--- src/rtl/serial_adder_pkg.sv ---
// Shared definitions for the bit-serial adder: state encoding and default width.
package serial_adder_pkg;

   localparam int N_DEFAULT = 8;

   typedef enum logic [1:0] {
      IDLE = 2'd0,
      ADD  = 2'd1,
      DONE = 2'd2
   } state_e;

endpackage

--- src/rtl/serial_adder_fa_cell.sv ---
// One-bit full adder; the only arithmetic in the serial datapath.
module fa_cell (
   input  logic a,
   input  logic b,
   input  logic cin,
   output logic sum,
   output logic cout
);

   assign sum  = a ^ b ^ cin;
   assign cout = (a & b) | (a & cin) | (b & cin);

endmodule

--- src/rtl/serial_adder.sv ---
// Bit-serial adder: one bit pair per cycle, LSB first, result published on completion.
module serial_adder
   import serial_adder_pkg::*;
#(
   parameter int N = N_DEFAULT
) (
   input  logic         clk,
   input  logic         rst,
   input  logic         start,
   input  logic [N-1:0] a,
   input  logic [N-1:0] b,
   input  logic         cin,
   output logic         busy,
   output logic         done,
   output logic [N-1:0] sum,
   output logic         cout
);

   localparam int CNT_W = (N > 1) ? $clog2(N) : 1;

   state_e           state_q, state_d;
   logic [N-1:0]     a_sh_q, a_sh_d;
   logic [N-1:0]     b_sh_q, b_sh_d;
   logic [N-1:0]     psum_q, psum_d;
   logic [N-1:0]     sum_q, sum_d;
   logic             carry_q, carry_d;
   logic             cout_q, cout_d;
   logic [CNT_W-1:0] cnt_q, cnt_d;
   logic             fa_sum, fa_cout;

   fa_cell u_fa (
      .a    (a_sh_q[0]),
      .b    (b_sh_q[0]),
      .cin  (carry_q),
      .sum  (fa_sum),
      .cout (fa_cout)
   );

   always_comb begin
      state_d = state_q;
      a_sh_d  = a_sh_q;
      b_sh_d  = b_sh_q;
      psum_d  = psum_q;
      sum_d   = sum_q;
      carry_d = carry_q;
      cout_d  = cout_q;
      cnt_d   = cnt_q;
      case (state_q)
         IDLE: begin
            if (start) begin
               a_sh_d  = a;
               b_sh_d  = b;
               carry_d = cin;
               cnt_d   = '0;
               psum_d  = '0;
               state_d = ADD;
            end
         end
         ADD: begin
            a_sh_d  = a_sh_q >> 1;
            b_sh_d  = b_sh_q >> 1;
            carry_d = fa_cout;
            psum_d  = {fa_sum, psum_q[N-1:1]};
            // Counter parks on the last index so it never wraps for power-of-two N.
            if (cnt_q == CNT_W'(N - 1)) begin
               sum_d   = {fa_sum, psum_q[N-1:1]};
               cout_d  = fa_cout;
               state_d = DONE;
            end else begin
               cnt_d = cnt_q + CNT_W'(1);
            end
         end
         DONE:    state_d = IDLE;
         default: state_d = IDLE;
      endcase
   end

   always_ff @(posedge clk or posedge rst) begin
      if (rst) begin
         state_q <= IDLE;
         a_sh_q  <= '0;
         b_sh_q  <= '0;
         psum_q  <= '0;
         sum_q   <= '0;
         carry_q <= 1'b0;
         cout_q  <= 1'b0;
         cnt_q   <= '0;
      end else begin
         state_q <= state_d;
         a_sh_q  <= a_sh_d;
         b_sh_q  <= b_sh_d;
         psum_q  <= psum_d;
         sum_q   <= sum_d;
         carry_q <= carry_d;
         cout_q  <= cout_d;
         cnt_q   <= cnt_d;
      end
   end

   assign busy = (state_q == ADD);
   assign done = (state_q == DONE);
   assign sum  = sum_q;
   assign cout = cout_q;

endmodule

--- config.mk ---
export PLATFORM = ihp-sg13g2
export DESIGN_NAME = serial_adder
export DESIGN_NICKNAME = d
export VERILOG_FILES = /design/src/rtl/serial_adder_pkg.sv /design/src/rtl/serial_adder_fa_cell.sv /design/src/rtl/serial_adder.sv
export SDC_FILE = /design/constraint.sdc
export NUM_CORES = 1
export LEC_CHECK = 0
export BUFFER_PORTS_ARGS = -buffer_cell sg13g2_buf_2
export CORE_MARGIN = 18
export CORE_UTILIZATION = 30
export DETAILED_ROUTE_END_ITERATION = 7
export SLEW_MARGIN = 20
export SYNTH_ARGS = -nofsm -noshare
export SYNTH_HDL_FRONTEND = slang
export SYNTH_SLANG_ARGS = --single-unit
--- constraint.sdc ---
create_clock -name clk -period 1 [get_ports clk]
set_input_delay 0.05 -clock clk [delete_from_list [all_inputs] [get_ports clk]]
set_output_delay 0.05 -clock clk [all_outputs]
set_load 0.005 [all_outputs]
--- ihp-sg13g2_excerpts/config.mk ---
# Excerpt of ihp-sg13g2/config.mk
# A value set with ?= is a default, which the design's own settings replace.
export DONT_USE_CELLS += \
sg13g2_lgcp_1 \
sg13g2_sighold \
sg13g2_slgcp_1 \
sg13g2_dfrbp_2
export IO_PLACER_V ?= Metal2
export IO_PLACER_H ?= Metal3
export CORE_MARGIN ?= 17.5
export PLACE_DENSITY ?= 0.65
export MIN_ROUTING_LAYER    ?= Metal2
export MAX_ROUTING_LAYER    ?= Metal5
--- ihp-sg13g2_excerpts/tech.lef ---
# Excerpt of ihp-sg13g2/lef/sg13g2_tech.lef
LAYER Metal1
  TYPE ROUTING ;
  DIRECTION HORIZONTAL ;
  PITCH 0.42 ;
  WIDTH 0.16 ;
END Metal1
LAYER Metal2
  TYPE ROUTING ;
  DIRECTION VERTICAL ;
  PITCH 0.48 ;
  WIDTH 0.20 ;
END Metal2
LAYER Metal3
  TYPE ROUTING ;
  DIRECTION HORIZONTAL ;
  PITCH 0.42 ;
  WIDTH 0.20 ;
END Metal3
LAYER Metal4
  TYPE ROUTING ;
  DIRECTION VERTICAL ;
  PITCH 0.48 ;
  WIDTH 0.20 ;
END Metal4
LAYER Metal5
  TYPE ROUTING ;
  DIRECTION HORIZONTAL ;
  PITCH 0.42 ;
  WIDTH 0.20 ;
END Metal5
# Excerpt of ihp-sg13g2/lef/sg13g2_stdcell.lef
SITE CoreSite
  CLASS CORE ;
  SIZE 0.48 BY 3.78 ;
END CoreSite
--- ihp-sg13g2_excerpts/setRC.tcl ---
# Excerpt of ihp-sg13g2/setRC.tcl
# kohm/um and pF/um, for estimates until the routed wires are extracted.
set_layer_rc -layer Metal2 -resistance 2.53519E-03 -capacitance 1.69121E-04
set_layer_rc -layer Metal3 -resistance 1.54329E-03 -capacitance 1.82832E-04
set_layer_rc -layer Metal4 -resistance 6.31424E-04 -capacitance 1.66454E-04
set_layer_rc -layer Metal5 -resistance 6.84051E-04 -capacitance 8.57431E-05
set_wire_rc -signal -resistance 2.07259E-03 -capacitance 1.73072E-04
set_wire_rc -clock -resistance 2.48603E-03 -capacitance 1.44812E-04
--- ihp-sg13g2_excerpts/cells.lib ---
/* An excerpt, not the whole library; the values are those that the flow read. It holds, for a
   selection of cell families, the type with the most total area after synthesis (run 1). It also
   covers part of the worst setup path after synthesis (run 1). Delay tables are given for some arcs
   of that path, cut to the rows and columns near its slews and loads. Where several tables fit an
   arc's edges, the slowest sets its delay; tables that set no delay on this path are left out.
   Everything else is left out. */
/* ihp-sg13g2/lib/sg13g2_stdcell_typ_1p20V_25C.lib */
library (sg13g2_stdcell_typ_1p20V_25C) {
  delay_model : table_lookup;
  capacitive_load_unit (1,pf);
  leakage_power_unit : "1pW";
  time_unit : "1ns";
  voltage_unit : "1V";
  nom_temperature : 25;
  nom_voltage : 1.2;
  operating_conditions (sg13g2_stdcell_typ_1p20V_25C) {
    process : 1;
    temperature : 25;
    voltage : 1.2;
  }
  lu_table_template (TIMING_DELAY_7x7ds1) {
    variable_1 : input_net_transition;
    variable_2 : total_output_net_capacitance;
  }
  cell (sg13g2_a22oi_1) {
    area : 10.8486;
    cell_leakage_power : 138.865;
    pin (Y) {
      direction : "output";
      function : "!((A1*A2)+(B1*B2))";
      max_capacitance : 0.3;
    }
    pin (A1) {
      direction : "input";
      capacitance : 0.00310361;
      rise_capacitance : 0.00308057;
      fall_capacitance : 0.00312665;
    }
    pin (A2) {
      direction : "input";
      capacitance : 0.00309569;
      rise_capacitance : 0.00314706;
      fall_capacitance : 0.00304433;
    }
    pin (B1) {
      direction : "input";
      capacitance : 0.00303787;
      rise_capacitance : 0.00317505;
      fall_capacitance : 0.0029007;
    }
    pin (B2) {
      direction : "input";
      capacitance : 0.00301539;
      rise_capacitance : 0.00307879;
      fall_capacitance : 0.002952;
    }
  }
  cell (sg13g2_and2_1) {
    area : 9.072;
    pin (X) {
      direction : "output";
      function : "(A*B)";
      max_capacitance : 0.3;
      timing () {
        related_pin : "A";
        timing_sense : positive_unate;
        timing_type : combinational;
        cell_rise (TIMING_DELAY_7x7ds1) {
          index_1 ("0.0186, 0.0966");
          index_2 ("0.001, 0.0234");
          values ( \
            "0.0662975, 0.135082", \
            "0.0984872, 0.168245" \
          );
        }
      }
    }
    pin (A) {
      direction : "input";
      capacitance : 0.00254256;
      rise_capacitance : 0.00254437;
      fall_capacitance : 0.00254074;
    }
    pin (B) {
      direction : "input";
      capacitance : 0.00253612;
      rise_capacitance : 0.0025895;
      fall_capacitance : 0.00248274;
    }
  }
  cell (sg13g2_buf_8) {
    area : 23.5872;
    cell_leakage_power : 692.69;
    pin (X) {
      direction : "output";
      function : "A";
      max_capacitance : 2.4;
      timing () {
        related_pin : "A";
        timing_sense : positive_unate;
        timing_type : combinational;
        cell_rise (TIMING_DELAY_7x7ds1) {
          index_1 ("0.0186, 0.0966");
          index_2 ("0.001, 0.1872, 0.312");
          values ( \
            "0.0558704, 0.128711, 0.172578", \
            "0.0936785, 0.167695, 0.211413" \
          );
        }
        cell_fall (TIMING_DELAY_7x7ds1) {
          index_1 ("0.0186, 0.0966");
          index_2 ("0.001, 0.1872");
          values ( \
            "0.0630408, 0.128584", \
            "0.100198, 0.166951" \
          );
        }
      }
    }
    pin (A) {
      direction : "input";
      capacitance : 0.00856578;
      rise_capacitance : 0.00870885;
      fall_capacitance : 0.00842272;
    }
  }
  cell (sg13g2_dfrbpq_1) {
    area : 48.9888;
    cell_leakage_power : 510.516;
    pin (Q) {
      direction : "output";
      function : "IQ";
      max_capacitance : 0.3;
      timing () {
        related_pin : "CLK";
        timing_sense : non_unate;
        timing_type : rising_edge;
        cell_fall (TIMING_DELAY_7x7ds1) {
          index_1 ("0.0186, 0.0966, 0.174");
          index_2 ("0.001, 0.0234");
          values ( \
            "0.154285, 0.209118", \
            "0.191894, 0.246853", \
            "0.217177, 0.272107" \
          );
        }
      }
    }
    pin (CLK) {
      direction : "input";
      capacitance : 0.00276968;
      rise_capacitance : 0.00296935;
      fall_capacitance : 0.00253673;
    }
    pin (D) {
      direction : "input";
      capacitance : 0.00141962;
      rise_capacitance : 0.00140953;
      fall_capacitance : 0.00142972;
    }
    pin (RESET_B) {
      direction : "input";
      capacitance : 0.00508666;
      rise_capacitance : 0.00509659;
      fall_capacitance : 0.00507838;
    }
    ff (IQ,IQN) {
      clear : "RESET_B'";
      clocked_on : "CLK";
      next_state : "D";
    }
  }
  cell (sg13g2_inv_8) {
    area : 18.144;
    pin (Y) {
      direction : "output";
      function : "!(A)";
      max_capacitance : 2.4;
      timing () {
        related_pin : "A";
        timing_sense : negative_unate;
        timing_type : combinational;
        cell_rise (TIMING_DELAY_7x7ds1) {
          index_1 ("0.0186, 0.0966");
          index_2 ("0.001, 0.1872");
          values ( \
            "0.0163317, 0.0846279", \
            "0.0300496, 0.127015" \
          );
        }
      }
    }
    pin (A) {
      direction : "input";
      capacitance : 0.0224507;
      rise_capacitance : 0.0228521;
      fall_capacitance : 0.0220493;
    }
  }
  cell (sg13g2_mux2_1) {
    area : 18.144;
    cell_leakage_power : 246.339;
    pin (X) {
      direction : "output";
      function : "(!S*A0)+(S*A1)";
      max_capacitance : 0.3;
      timing () {
        related_pin : "S";
        timing_sense : negative_unate;
        timing_type : combinational;
        when : "(A0 * !A1)";
        cell_fall (TIMING_DELAY_7x7ds1) {
          index_1 ("0.0186, 0.0966, 0.174");
          index_2 ("0.001, 0.0234");
          values ( \
            "0.138607, 0.204684", \
            "0.171992, 0.237997", \
            "0.193266, 0.259153" \
          );
        }
      }
    }
    pin (A0) {
      direction : "input";
      capacitance : 0.00278055;
      rise_capacitance : 0.00282301;
      fall_capacitance : 0.00273808;
    }
    pin (A1) {
      direction : "input";
      capacitance : 0.00288461;
      rise_capacitance : 0.0029269;
      fall_capacitance : 0.00284232;
    }
    pin (S) {
      direction : "input";
      capacitance : 0.00505031;
      rise_capacitance : 0.00509659;
      fall_capacitance : 0.00500403;
    }
  }
  cell (sg13g2_nand2b_2) {
    area : 14.5152;
    pin (Y) {
      direction : "output";
      function : "!(!A_N*B)";
      max_capacitance : 0.6;
      timing () {
        related_pin : "A_N";
        timing_sense : positive_unate;
        timing_type : combinational;
        cell_fall (TIMING_DELAY_7x7ds1) {
          index_1 ("0.0186, 0.0966");
          index_2 ("0.001, 0.0468");
          values ( \
            "0.0842136, 0.188233", \
            "0.122387, 0.226631" \
          );
        }
      }
    }
    pin (A_N) {
      direction : "input";
      capacitance : 0.00219968;
      rise_capacitance : 0.00223209;
      fall_capacitance : 0.00216728;
    }
    pin (B) {
      direction : "input";
      capacitance : 0.00561566;
      rise_capacitance : 0.00570838;
      fall_capacitance : 0.00552294;
    }
  }
  cell (sg13g2_o21ai_1) {
    area : 9.072;
    cell_leakage_power : 126.64;
    pin (Y) {
      direction : "output";
      function : "!((A1+A2)*B1)";
      max_capacitance : 0.3;
    }
    pin (A1) {
      direction : "input";
      capacitance : 0.00337155;
      rise_capacitance : 0.00346418;
      fall_capacitance : 0.00327892;
    }
    pin (A2) {
      direction : "input";
      capacitance : 0.0033406;
      rise_capacitance : 0.00352754;
      fall_capacitance : 0.00315366;
    }
    pin (B1) {
      direction : "input";
      capacitance : 0.00320963;
      rise_capacitance : 0.00329962;
      fall_capacitance : 0.00311964;
    }
  }
}
Use of the excerpt's cells after synthesis (run 1)
- instances and area (library cell ; count ; total area (µm²)):
    dfrbpq_1 ; 38 ; 1861.6
    mux2_1 ; 31 ; 562.5
    o21ai_1 ; 17 ; 154.2
    buf_8 ; 4 ; 94.3
    a22oi_1 ; 8 ; 86.8
    inv_8 ; 1 ; 18.1
    nand2b_2 ; 1 ; 14.5
    and2_1 ; 1 ; 9.1
    types not in the excerpt (17) ; 44 ; 413.7
    all cells ; 145 ; 3214.8

Slew, load and delay along the worst setup path after synthesis (run 1)
OpenSTA, ideal clock, no wires.
- kind: register to register
- clock arrival at the launching flip-flop: 0.0000 ns
- arc by arc (library cell ; arc ; edge in and out ; input transition (ns) ; fanout ; load (pF) ; arc delay (ns)):
    dfrbpq_1 ; CLK->Q ; rise->fall ; 0.0000 ; 5 ; 0.0163 ; 0.1826
    nand2b_2 ; A_N->Y ; fall->fall ; 0.0582 ; 1 ; 0.0084 ; 0.1205
    buf_8 ; A->X ; fall->fall ; 0.0496 ; 6 ; 0.0588 ; 0.0983
    inv_8 ; A->Y ; fall->rise ; 0.0382 ; 2 ; 0.0112 ; 0.0239
    and2_1 ; A->X ; rise->rise ; 0.0172 ; 1 ; 0.0087 ; 0.0894
    buf_8 ; A->X ; rise->rise ; 0.0491 ; 10 ; 0.0473 ; 0.0889
    mux2_1 ; S->X ; rise->fall ; 0.0379 ; 1 ; 0.0014 ; 0.1482
- data arrival time: 0.7518 ns
- required time: 0.8780 ns
- setup slack: 0.1263 ns

==> metrics.txt, run 1 <==
# TYPE chip_impl_metric gauge
chip_impl_metric{name="layout.filler_cells",unit=""} 672
chip_impl_metric{name="finalSetupViolations",unit=""} 0
chip_impl_metric{name="drt-vias-per-instance",unit=""} 5.98
chip_impl_info{name="critical_path.cell_chain",value="and3_1, and2_1, buf_1, mux2_1"} 1
chip_impl_metric{name="port_buffer_cells",unit=""} 30
chip_impl_metric{name="clock_tree.buffer_depth",unit=""} 2
chip_impl_metric{name="fanout_violations",unit=""} 0
chip_impl_metric{name="post_synth.cell_area_avg",unit="sq um"} 22.2
chip_impl_metric{name="fp.coreArea",unit="sq um"} 10500
chip_impl_info{name="most_numerous_cell_types_in_the_synthesized_netlist",value="38 x sg13g2_dfrbpq_1, 31 x sg13g2_mux2_1, 17 x sg13g2_o21ai_1"} 1
chip_impl_metric{name="report.final.hold_viol_count",unit=""} 0
chip_impl_metric{name="timing.final.crit_share",unit=""} 0.931
chip_impl_metric{name="max_slew.worst_pin.slew",unit="ns"} 0.238
chip_impl_metric{name="critical_path.max_stage_delay",unit="ns"} 0.22
chip_impl_info{name="dominantRegCellSynth",value="sg13g2_dfrbpq_1"} 1
chip_impl_metric{name="stdcell_area",unit="sq um"} 3710
chip_impl_metric{name="grt_pass1_vias",unit=""} 1298
chip_impl_metric{name="routed_wl",unit="microns"} 5270
chip_impl_metric{name="design.die.area",unit="sq um"} 19500
chip_impl_metric{name="ant_nets",unit=""} 0
chip_impl_info{name="ys_top_cells_by_area",value="sg13g2_dfrbpq_1 58%, sg13g2_mux2_1 17%, sg13g2_o21ai_1 4.8%"} 1
chip_impl_metric{name="flow.area_growth_from_synthesis",unit="%"} 15.5
chip_impl_metric{name="clkTransAtPathRegs",unit="ns"} 0.04
chip_impl_metric{name="lkg_pwr",unit="uW"} 0.447
chip_impl_metric{name="total_switching_power",unit="uW"} 1320
chip_impl_metric{name="wire_per_inst",unit="microns"} 26.2
chip_impl_metric{name="num_rows",unit=""} 27
chip_impl_metric{name="grt_first_pass_wirelength",unit="microns"} 8250
chip_impl_metric{name="worstSkewPairLatency",unit="ns"} 0.22
chip_impl_metric{name="power_per_cell_area",unit="nW/um^2"} 1530
chip_impl_metric{name="grt_start_max_net_pins",unit=""} 9
chip_impl_metric{name="globalRoute.totalOverflow",unit=""} 0
chip_impl_metric{name="synth_seq_cells",unit=""} 38
chip_impl_metric{name="clock_sinks",unit=""} 38
chip_impl_metric{name="netlist_instances",unit=""} 145
chip_impl_metric{name="dr.first_iter.drc_count",unit=""} 34
chip_impl_metric{name="ys.warnings.count",unit=""} 1
chip_impl_metric{name="crit_required",unit="ns"} 1.11
chip_impl_info{name="root_driver",value="sg13g2_buf_4"} 1
chip_impl_metric{name="detail_route.drc_violations",unit=""} 0
chip_impl_metric{name="seq_power_share",unit=""} 0.570
chip_impl_metric{name="place_congestion",unit=""} 0.457
chip_impl_metric{name="utilization",unit=""} 0.352
chip_impl_metric{name="drt_pre_antenna_iters",unit=""} 4
chip_impl_info{name="cpLargestDelayFamily",value="simple AND/OR/NAND/NOR gates"} 1
chip_impl_metric{name="fin_worst_hold_slack",unit="ns"} 0.0476
chip_impl_metric{name="grt_antenna_before_repair",unit=""} 0
chip_impl_info{name="cts_tree",value="done"} 1
chip_impl_metric{name="finish.net_count",unit=""} 221
chip_impl_metric{name="n_antenna_cell",unit=""} 0
chip_impl_metric{name="worst-path-buf-inv",unit=""} 1
chip_impl_metric{name="synth_nets",unit=""} 165
chip_impl_metric{name="die_h",unit="microns"} 140
chip_impl_metric{name="floorplan.die.width",unit="microns"} 140
chip_impl_metric{name="timing.final.max_slew_violations",unit=""} 0
chip_impl_info{name="hold_path.class",value="in -> reg"} 1
chip_impl_metric{name="synth_cell_type_count",unit=""} 25
chip_impl_metric{name="power.ir.vdd_worst",unit="mV"} 9.85
chip_impl_info{name="rsz0062_at_grt",value="no"} 1
chip_impl_metric{name="switching_share",unit=""} 0.232
chip_impl_metric{name="timing.clock.skew",unit="ns"} 0.00669
chip_impl_metric{name="synth_area",unit="sq um"} 3220
chip_impl_metric{name="track_usage",unit=""} 0.0389
chip_impl_metric{name="power_frac_clock",unit=""} 0.117
chip_impl_metric{name="cts-htree-levels",unit=""} 3
chip_impl_info{name="end_kind",value="register"} 1
chip_impl_metric{name="synth_top_area_share",unit=""} 0.579
chip_impl_metric{name="maxSlewHeadroom",unit=""} 0.905
chip_impl_info{name="synthDominantAreaCellType",value="sg13g2_dfrbpq_1"} 1
chip_impl_metric{name="setup-tns-final",unit="ns"} 0
chip_impl_metric{name="fmaxAchievable",unit="MHz"} 1070
chip_impl_info{name="crit_path_class",value="reg -> reg"} 1
chip_impl_info{name="status",value="finished clean"} 1
chip_impl_metric{name="internal-power",unit="uW"} 4360
chip_impl_metric{name="post_route_cells_drive_above_1_share",unit=""} 0.259
chip_impl_metric{name="critPathMaxFanout",unit=""} 5
chip_impl_metric{name="vias",unit=""} 1201
chip_impl_metric{name="pin_count",unit=""} 31
chip_impl_metric{name="share_of_total_power_in_combinational_logic",unit=""} 0.312
chip_impl_metric{name="detailed_place_hpwl",unit="microns"} 4140
chip_impl_info{name="category_of_the_worst_setup_path_launch_point",value="register"} 1
chip_impl_metric{name="start_util",unit=""} 0.305
chip_impl_metric{name="sequential_share_of_the_synthesized_area",unit=""} 0.579
chip_impl_metric{name="cap_viol_max_count",unit=""} 0
chip_impl_info{name="yosys.cell_count.top_type",value="sg13g2_dfrbpq_1"} 1
chip_impl_metric{name="multiInputGateArea",unit="sq um"} 1130
chip_impl_metric{name="num_tap_cells",unit=""} 0
chip_impl_info{name="worst_path_max_delay_cell",value="sg13g2_dfrbpq_1"} 1
chip_impl_metric{name="placement.cell_area",unit="sq um"} 3540
chip_impl_metric{name="worstPathArrival",unit="ns"} 1.04
chip_impl_metric{name="timing.final.crit_period",unit="ns"} 0.931
chip_impl_metric{name="numCtsBuffers",unit=""} 9
chip_impl_metric{name="seq_area",unit="sq um"} 1860
==> path summary, 6_finish.rpt <==
path	from	endpoint	slack [ns]	cells past startpoint
max in group asynchronous	rst	b_sh_q[0]	0.52	3
min reg2reg	psum_q[4]	psum_q[3]	0.30	2
min in group asynchronous	rst	psum_q[6]	0.17	2
max reg2reg	cnt_q[1]	cout	0.07	4
max	cnt_q[1]	cout	0.07	4
min	b[0]	b_sh_q[0]	0.05	3
==> power groups by stage <==
| stage | clock network [uW] | registers (uW) | logic, uW |
|---|---|---|---|
| after detailed placement | 0 | 3270 | 1760 |
| after global routing | 747 | 3290 | 1960 |
| after CTS | 683 | 3250 | 1760 |
| after floorplan | 0 | 3210 | 1480 |
| final | 666 | 3240 | 1770 |
| after global placement | 0 | 3260 | 1710 |
==> kinds of logic (layout without fill, tap and decap cells) <==
kind of cell / after synthesis / count (layout) / share of synthesized area
buffers and inverters: 17 / 73 / 0.0694
muxes: 31 / 31 / 0.175
DFF: 38 / 38 / 0.579
and+or+nand+nor: 24 / 24 / 0.0689
xor gates and xnor gates: 2 / 2 / 0.00903
AOI/OAI and AO/OA: 33 / 33 / 0.0987
==> registers in the layout, indices dropped and copies added (netlist names) <==
signal and count:
cout 1, carry_q 1, state_q 2, a_sh_q 8
sum 8, cnt_q 3, b_sh_q 8, psum_q 7
==> placed cells by master, fill, tap and decap left out <==
master and n:
sg13g2_nor3_1 3, sg13g2_nor2b_1 1, sg13g2_and3_1 2, sg13g2_inv_1 10, sg13g2_and4_1 1, sg13g2_o21ai_1 17, sg13g2_nand2_1 8, sg13g2_inv_2 1
sg13g2_a22oi_1 8, sg13g2_nor2_1 2, sg13g2_xnor2_1 2, sg13g2_buf_4 10, sg13g2_nand2b_1 1, sg13g2_buf_1 14, sg13g2_mux2_1 31, sg13g2_dfrbpq_1 38
sg13g2_nand3_1 1, sg13g2_and2_1 1, sg13g2_nand2b_2 1, sg13g2_buf_2 33, sg13g2_or2_1 1, sg13g2_a21o_1 1, sg13g2_buf_8 4, sg13g2_a21oi_1 7
sg13g2_inv_8 1, sg13g2_nor2_2 2
==> worst min-delay path, stage by stage <==
cell and delay [ns]:
sg13g2_buf_2 0.06, sg13g2_a22oi_1 0.06, sg13g2_o21ai_1 0.06
==> area by class of cell <==
cell class	count	area share
clock buffers	9	0.0352
clock inverters	2	0.00293
inverters	10	0.0186
multi-input cells	90	0.304
flip-flops and latches	38	0.501
repair buffers	52	0.137
==> repair_timing <==
item	CTS	global route
setup buffers	0	2
setup endpoints to repair	1	18
hold buffers	0	0
gates resized for setup	2	2
==> routing by layer <==
metal	routed length (microns)	vias to the layer above	track usage
Metal1	-	653	-
Metal2	2900	526	0.0998
Metal3	2290	22	0.0608
Metal4	74	0	0
Metal5	0	-	0
==> per-stage QoR <==
stage / power (uW) / cells / worst slack [ns]
after detailed placement: 5020 / 188 / 0.0528
after floorplan: 4690 / 145 / 0.0813
final: 5680 / 201 / 0.0692
after global routing: 6000 / 201 / 0.00771
after CTS: 5690 / 199 / 0.0243
after global placement: 4970 / 188 / 0.0702
(Power assumes the default switching activity.)
==> run 2: changes to the inputs <==
--- a/config.mk
+++ b/config.mk
@@ -7,8 +7,9 @@
 export LEC_CHECK = 0
 export BUFFER_PORTS_ARGS = -buffer_cell sg13g2_buf_2
 export CORE_MARGIN = 18
-export CORE_UTILIZATION = 30
+export CORE_UTILIZATION = 50
 export DETAILED_ROUTE_END_ITERATION = 7
+export PLACE_DENSITY = 0.77
 export SLEW_MARGIN = 20
 export SYNTH_ARGS = -nofsm -noshare
 export SYNTH_HDL_FRONTEND = slang
==> metrics.txt, run 2 (synthesis gave the netlist of run 1 again) <==
# TYPE chip_impl_metric gauge
chip_impl_info{name="status",value="finished clean"} 1
chip_impl_metric{name="routed_wl",unit="microns"} 5200
chip_impl_metric{name="track_usage",unit=""} 0.0560
chip_impl_metric{name="dp_slack",unit="ns"} 0.0109
chip_impl_metric{name="power_per_cell_area",unit="nW/um^2"} 1550
chip_impl_metric{name="design.die.area",unit="sq um"} 13500
chip_impl_metric{name="grt_start_max_net_pins",unit=""} 9
chip_impl_info{name="crit_top_cell",value="sg13g2_mux2_1"} 1
chip_impl_info{name="crit_path_class",value="reg -> reg"} 1
chip_impl_metric{name="total_length_of_routed_metal4_wires",unit="microns"} 88
chip_impl_metric{name="worst-r2r-setup-slack",unit="ns"} 0.06
chip_impl_info{name="end_kind",value="register"} 1
chip_impl_metric{name="grt_pass1_vias",unit=""} 1273
chip_impl_metric{name="ant_nets",unit=""} 0
chip_impl_metric{name="timing.final.max_slew_violations",unit=""} 0
chip_impl_metric{name="critPathMaxFanout",unit=""} 7
chip_impl_metric{name="cts-htree-levels",unit=""} 3
chip_impl_metric{name="maxSlewHeadroom",unit=""} 0.909
chip_impl_metric{name="max_slew.worst_pin.slew",unit="ns"} 0.228
chip_impl_metric{name="fanout_violations",unit=""} 0
chip_impl_metric{name="numCtsBuffers",unit=""} 9
chip_impl_metric{name="setup_slack",unit="ns"} 0.0596
chip_impl_info{name="category_of_the_worst_setup_path_launch_point",value="register"} 1
chip_impl_metric{name="finalSetupViolations",unit=""} 0
chip_impl_metric{name="n_antenna_cell",unit=""} 0
chip_impl_info{name="cpLargestDelayFamily",value="multiplexers"} 1
chip_impl_info{name="rsz0062_at_grt",value="no"} 1
chip_impl_metric{name="grt_first_pass_wirelength",unit="microns"} 8220
chip_impl_metric{name="drt-vias-per-instance",unit=""} 6.09
chip_impl_metric{name="timing.final.crit_share",unit=""} 0.940
chip_impl_metric{name="wl_metal2",unit="microns"} 2890
chip_impl_metric{name="fin_worst_hold_slack",unit="ns"} 0.0334
chip_impl_metric{name="detail_route.drc_violations",unit=""} 0
chip_impl_info{name="cts_tree",value="done"} 1
chip_impl_info{name="hold_path.class",value="in -> reg"} 1
chip_impl_metric{name="place_congestion",unit=""} 0.475
chip_impl_metric{name="grt_antenna_before_repair",unit=""} 0
chip_impl_metric{name="clock_sinks",unit=""} 38
chip_impl_info{name="worst_path_max_delay_cell",value="sg13g2_dfrbpq_1"} 1
chip_impl_info{name="layout.cells.most_common_list",value="37 x sg13g2_dfrbpq_1, 33 x sg13g2_buf_2, 31 x sg13g2_mux2_1"} 1
chip_impl_metric{name="die_h",unit="microns"} 116
chip_impl_metric{name="clock_tree.buffer_depth",unit=""} 2
chip_impl_metric{name="worstPathArrival",unit="ns"} 1.04
chip_impl_metric{name="cap_viol_max_count",unit=""} 0
chip_impl_metric{name="timing.final.crit_period",unit="ns"} 0.940
chip_impl_metric{name="worstSkewPairLatency",unit="ns"} 0.22
chip_impl_metric{name="clkTransAtPathRegs",unit="ns"} 0.04
chip_impl_metric{name="floorplan.die.width",unit="microns"} 116
chip_impl_metric{name="globalRoute.totalOverflow",unit=""} 0
chip_impl_info{name="critical_path.cell_chain",value="nand2b_2, buf_8, buf_1, mux2_1, mux2_1"} 1
chip_impl_metric{name="timing.clock.skew",unit="ns"} 0.00557
chip_impl_metric{name="metal3WireLength",unit="microns"} 2210
chip_impl_metric{name="drt_pre_antenna_iters",unit=""} 4
chip_impl_metric{name="pin_count",unit=""} 31
chip_impl_metric{name="setup-tns-final",unit="ns"} 0
chip_impl_info{name="root_driver",value="sg13g2_buf_4"} 1
chip_impl_metric{name="lkg_pwr",unit="uW"} 0.172
chip_impl_metric{name="port_buffer_cells",unit=""} 30
chip_impl_metric{name="dr.first_iter.drc_count",unit=""} 40
chip_impl_metric{name="power.ir.vdd_worst",unit="mV"} 13.4
chip_impl_metric{name="finish.net_count",unit=""} 220
chip_impl_metric{name="flow.area_growth_from_synthesis",unit="%"} 14.7
chip_impl_metric{name="post_route_cells_drive_above_1_share",unit=""} 0.265
chip_impl_metric{name="critical_path.max_stage_delay",unit="ns"} 0.19
chip_impl_metric{name="placement.cell_area",unit="sq um"} 3510
chip_impl_metric{name="num_rows",unit=""} 20
chip_impl_metric{name="report.final.hold_viol_count",unit=""} 0
chip_impl_metric{name="stdcell_area",unit="sq um"} 3690
chip_impl_info{name="layout.cells.most_common",value="sg13g2_dfrbpq_1"} 1
chip_impl_metric{name="layout.filler_cells",unit=""} 299
chip_impl_metric{name="wire_per_inst",unit="microns"} 26.0
chip_impl_metric{name="crit_required",unit="ns"} 1.10
chip_impl_metric{name="fp.coreArea",unit="sq um"} 6020
chip_impl_metric{name="detailed_place_hpwl",unit="microns"} 4040
chip_impl_metric{name="hold_buffer_count_at_cts",unit=""} 0
chip_impl_metric{name="fmaxAchievable",unit="MHz"} 1060
chip_impl_metric{name="worst-path-buf-inv",unit=""} 2
chip_impl_metric{name="start_util",unit=""} 0.534
chip_impl_metric{name="num_tap_cells",unit=""} 0
chip_impl_metric{name="vias",unit=""} 1218
==> run 2: area by class of cell <==
class	count	area, sq um	share of cell area
flip-flops and latches	38	1860	0.505
inverters	10	68.9	0.0187
repair buffers	51	484	0.131
multi-input cells	90	1130	0.306
clock buffers	9	131	0.0354
clock inverters	2	10.9	0.00295
==> run 2: timing repair <==
item | in CTS | in global routing
setup buffers | 0 | 0
cloned | 0 | 0
setup endpoints to repair | 2 | 15
gates resized for setup | 3 | 8
==> run 2: metal layers <==
metal / vias up / share of wire / track usage
Metal5: - / 0 / 0
Metal4: 0 / 0.017 / 0
Metal3: 12 / 0.43 / 0.0842
Metal2: 553 / 0.56 / 0.148
Metal1: 653 / - / -
==> run 2: where the power goes <==
| group | total [uW] | switching, uW | internal [uW] |
|---|---|---|---|
| Sequential | 3240 | 252 | 2990 |
| Combinational | 1810 | 758 | 1050 |
| Clock | 668 | 332 | 335 |
| Total | 5720 | 1340 | 4380 |
==> run 2: worst min-delay path: stages <==
cell            delay (ns)
sg13g2_buf_2          0.06
sg13g2_a22oi_1        0.06
sg13g2_o21ai_1        0.05
==> run 2: metrics by stage <==
| stage | total power, uW | cells | util |
|---|---|---|---|
| 2_1_floorplan | 4690 | 145 | - |
| 3_3_place_gp | 4910 | 189 | 0.582 |
| 3_5_place_dp | 5010 | 189 | 0.582 |
| 4_1_cts | 5690 | 200 | 0.607 |
| 5_1_grt | 6020 | 200 | 0.612 |
| 6_report | 5720 | 200 | 0.612 |
==> run 2: worst paths after layout <==
path,from,to,cells after the start
setup / recovery,state_q[1],b_sh_q[6],5
hold / removal,b[0],b_sh_q[0],3
setup reg to reg,state_q[1],b_sh_q[6],5
hold reg to reg,psum_q[6],psum_q[5],2
max in group asynchronous,rst,sum[4],3
min in group asynchronous,rst,b_sh_q[2],2
==> run 3: changes to the inputs <==
--- a/config.mk
+++ b/config.mk
@@ -6,7 +6,8 @@
 export NUM_CORES = 1
 export LEC_CHECK = 0
 export BUFFER_PORTS_ARGS = -buffer_cell sg13g2_buf_2
-export CORE_MARGIN = 18
+export CORE_ASPECT_RATIO = 0.75
+export CORE_MARGIN = 24
 export CORE_UTILIZATION = 50
 export DETAILED_ROUTE_END_ITERATION = 7
 export PLACE_DENSITY = 0.77
==> metrics.txt, run 3 (synthesis gave the netlist of run 1 again) <==
# TYPE chip_impl_metric gauge
chip_impl_metric{name="grt_pass1_vias",unit=""} 1370
chip_impl_metric{name="grt_start_max_net_pins",unit=""} 9
chip_impl_metric{name="drt-vias-per-instance",unit=""} 6.08
chip_impl_metric{name="number_of_cells_on_the_worst_reg_to_reg_path",unit=""} 5
chip_impl_metric{name="grt_antenna_before_repair",unit=""} 0
chip_impl_metric{name="finish.net_count",unit=""} 221
chip_impl_metric{name="power",unit="uW"} 5680
chip_impl_metric{name="critPathMaxFanout",unit=""} 5
chip_impl_metric{name="num_rows",unit=""} 17
chip_impl_metric{name="vias",unit=""} 1222
chip_impl_metric{name="n_antenna_cell",unit=""} 0
chip_impl_metric{name="detail_route.drc_violations",unit=""} 0
chip_impl_metric{name="timing.final.max_slew_violations",unit=""} 0
chip_impl_metric{name="worst-r2r-setup-slack",unit="ns"} 0.04
chip_impl_metric{name="lkg_pwr",unit="uW"} 0.158
chip_impl_metric{name="start_util",unit=""} 0.543
chip_impl_metric{name="finalSetupViolations",unit=""} 0
chip_impl_info{name="root_driver",value="sg13g2_buf_4"} 1
chip_impl_metric{name="hold_path_depth",unit=""} 3
chip_impl_metric{name="hold_buffer_count_at_cts",unit=""} 0
chip_impl_metric{name="layout.filler_cells",unit=""} 321
chip_impl_info{name="end_kind",value="register"} 1
chip_impl_metric{name="power_per_cell_area",unit="nW/um^2"} 1550
chip_impl_metric{name="floorplan.die.width",unit="microns"} 141
chip_impl_metric{name="post_route_cells_drive_above_1_share",unit=""} 0.264
chip_impl_metric{name="maxSlewHeadroom",unit=""} 0.905
chip_impl_metric{name="dp_slack",unit="ns"} 0.0219
chip_impl_metric{name="setup_slack",unit="ns"} 0.0393
chip_impl_metric{name="worstPathArrival",unit="ns"} 1.07
chip_impl_metric{name="grt_first_pass_wirelength",unit="microns"} 8640
chip_impl_metric{name="clock_tree.buffer_depth",unit=""} 2
chip_impl_metric{name="clkTransAtPathRegs",unit="ns"} 0.04
chip_impl_metric{name="routed_wl",unit="microns"} 5330
chip_impl_metric{name="dp_cells",unit=""} 186
chip_impl_info{name="hold_path.class",value="in -> reg"} 1
chip_impl_info{name="crit_path_class",value="reg -> reg"} 1
chip_impl_metric{name="timing.final.crit_share",unit=""} 0.961
chip_impl_metric{name="clock_sinks",unit=""} 38
chip_impl_metric{name="drt_pre_antenna_iters",unit=""} 4
chip_impl_metric{name="report.final.hold_viol_count",unit=""} 0
chip_impl_metric{name="worstSkewPairLatency",unit="ns"} 0.22
chip_impl_metric{name="fanout_violations",unit=""} 0
chip_impl_metric{name="globalRoute.totalOverflow",unit=""} 0
chip_impl_metric{name="cap_viol_max_count",unit=""} 0
chip_impl_metric{name="timing.final.crit_period",unit="ns"} 0.961
chip_impl_metric{name="layout.cells.non_filler",unit=""} 201
chip_impl_metric{name="design.die.area",unit="sq um"} 16500
chip_impl_metric{name="numCtsBuffers",unit=""} 9
chip_impl_metric{name="wire_per_inst",unit="microns"} 26.5
chip_impl_metric{name="flow.area_growth_from_synthesis",unit="%"} 14.4
chip_impl_metric{name="port_buffer_cells",unit=""} 30
chip_impl_metric{name="track_usage",unit=""} 0.0478
chip_impl_info{name="category_of_the_worst_setup_path_launch_point",value="register"} 1
chip_impl_metric{name="utilization",unit=""} 0.621
chip_impl_metric{name="pin_count",unit=""} 31
chip_impl_metric{name="multiInputGateArea",unit="sq um"} 1130
chip_impl_info{name="status",value="finished clean"} 1
chip_impl_metric{name="place_congestion",unit=""} 0.502
chip_impl_metric{name="detailed_place_hpwl",unit="microns"} 4170
chip_impl_metric{name="power.ir.vdd_worst",unit="mV"} 9.18
chip_impl_metric{name="fmaxAchievable",unit="MHz"} 1040
chip_impl_info{name="layout.cells.most_common_list",value="38 x sg13g2_dfrbpq_1, 35 x sg13g2_buf_2, 31 x sg13g2_mux2_1"} 1
chip_impl_metric{name="ant_nets",unit=""} 0
chip_impl_metric{name="dr.first_iter.drc_count",unit=""} 77
chip_impl_metric{name="num_tap_cells",unit=""} 0
chip_impl_info{name="layout.cells.most_common",value="sg13g2_dfrbpq_1"} 1
chip_impl_metric{name="timing.clock.skew",unit="ns"} 0.00379
chip_impl_metric{name="max_slew.worst_pin.slew",unit="ns"} 0.238
chip_impl_metric{name="die_h",unit="microns"} 117
chip_impl_info{name="cts_tree",value="done"} 1
chip_impl_metric{name="seq_area",unit="sq um"} 1860
chip_impl_metric{name="cts-htree-levels",unit=""} 3
chip_impl_metric{name="fp.coreArea",unit="sq um"} 5920
chip_impl_metric{name="crit_required",unit="ns"} 1.11
[run 3: cell types whose count changed in the layout (fill, tap and decap cells not counted)]
cell / previous run / this run
sg13g2_buf_1: 13 / 14
sg13g2_dfrbpq_1: 37 / 38
sg13g2_dfrbpq_2: 1 / 0
sg13g2_buf_2: 33 / 35
sg13g2_buf_8: 2 / 1
sg13g2_nor2b_1: 1 / 0
sg13g2_buf_4: 12 / 11
sg13g2_nor2b_2: 0 / 1
[run 3: layer usage]
| metal | wire length, microns | GRT usage |
|---|---|---|
| Metal2 | 2840 | 0.117 |
| Metal3 | 2440 | 0.0782 |
| Metal4 | 47 | 0 |
| Metal5 | 0 | 0 |
[run 3: layout make-up]
cell class | instances | area share
timing repair buffer | 52 | 0.128
clock inverter | 2 | 0.00296
clock buffer | 9 | 0.0355
multi-input combinational | 90 | 0.308
inverter | 10 | 0.0187
sequential | 38 | 0.506
[run 3: timing repair]
action,CTS,global route
cloned,0,0
gates resized for setup,3,3
setup endpoints to repair,3,2
setup buffers,2,2
[run 3: stage by stage]
step	hold WS [ns]	setup TNS, ns	cell area, sq um
floorplan	0.190	0	3220
global placement	0.256	0	3490
detailed placement	0.261	0	3490
CTS	0.0259	0	3660
global route	0.0208	-0.0107	3680
finish	0.0435	0	3680
[run 3: path summary, 6_finish.rpt]
| check | from | end |
|---|---|---|
| min in group asynchronous | rst | b_sh_q[3] |
| setup / recovery | state_q[0] | a_sh_q[0] |
| hold / removal | b[0] | b_sh_q[0] |
| max in group asynchronous | rst | a_sh_q[4] |
| setup reg to reg | state_q[0] | a_sh_q[0] |
| hold reg to reg | a_sh_q[7] | a_sh_q[7] |
[run 3: critical path, cell delays in order (launching register included)]
cell and delay [ns]:
sg13g2_dfrbpq_1 0.22, sg13g2_nand2b_2 0.14, sg13g2_buf_1 0.11, sg13g2_buf_2 0.11, sg13g2_mux2_1 0.15, sg13g2_mux2_1 0.12
[run 3: power breakdown]
group	total [uW]	internal [uW]	switching, uW
registers	3260	2990	267
logic	1770	1000	765
clock network	657	335	322
total	5680	4330	1350
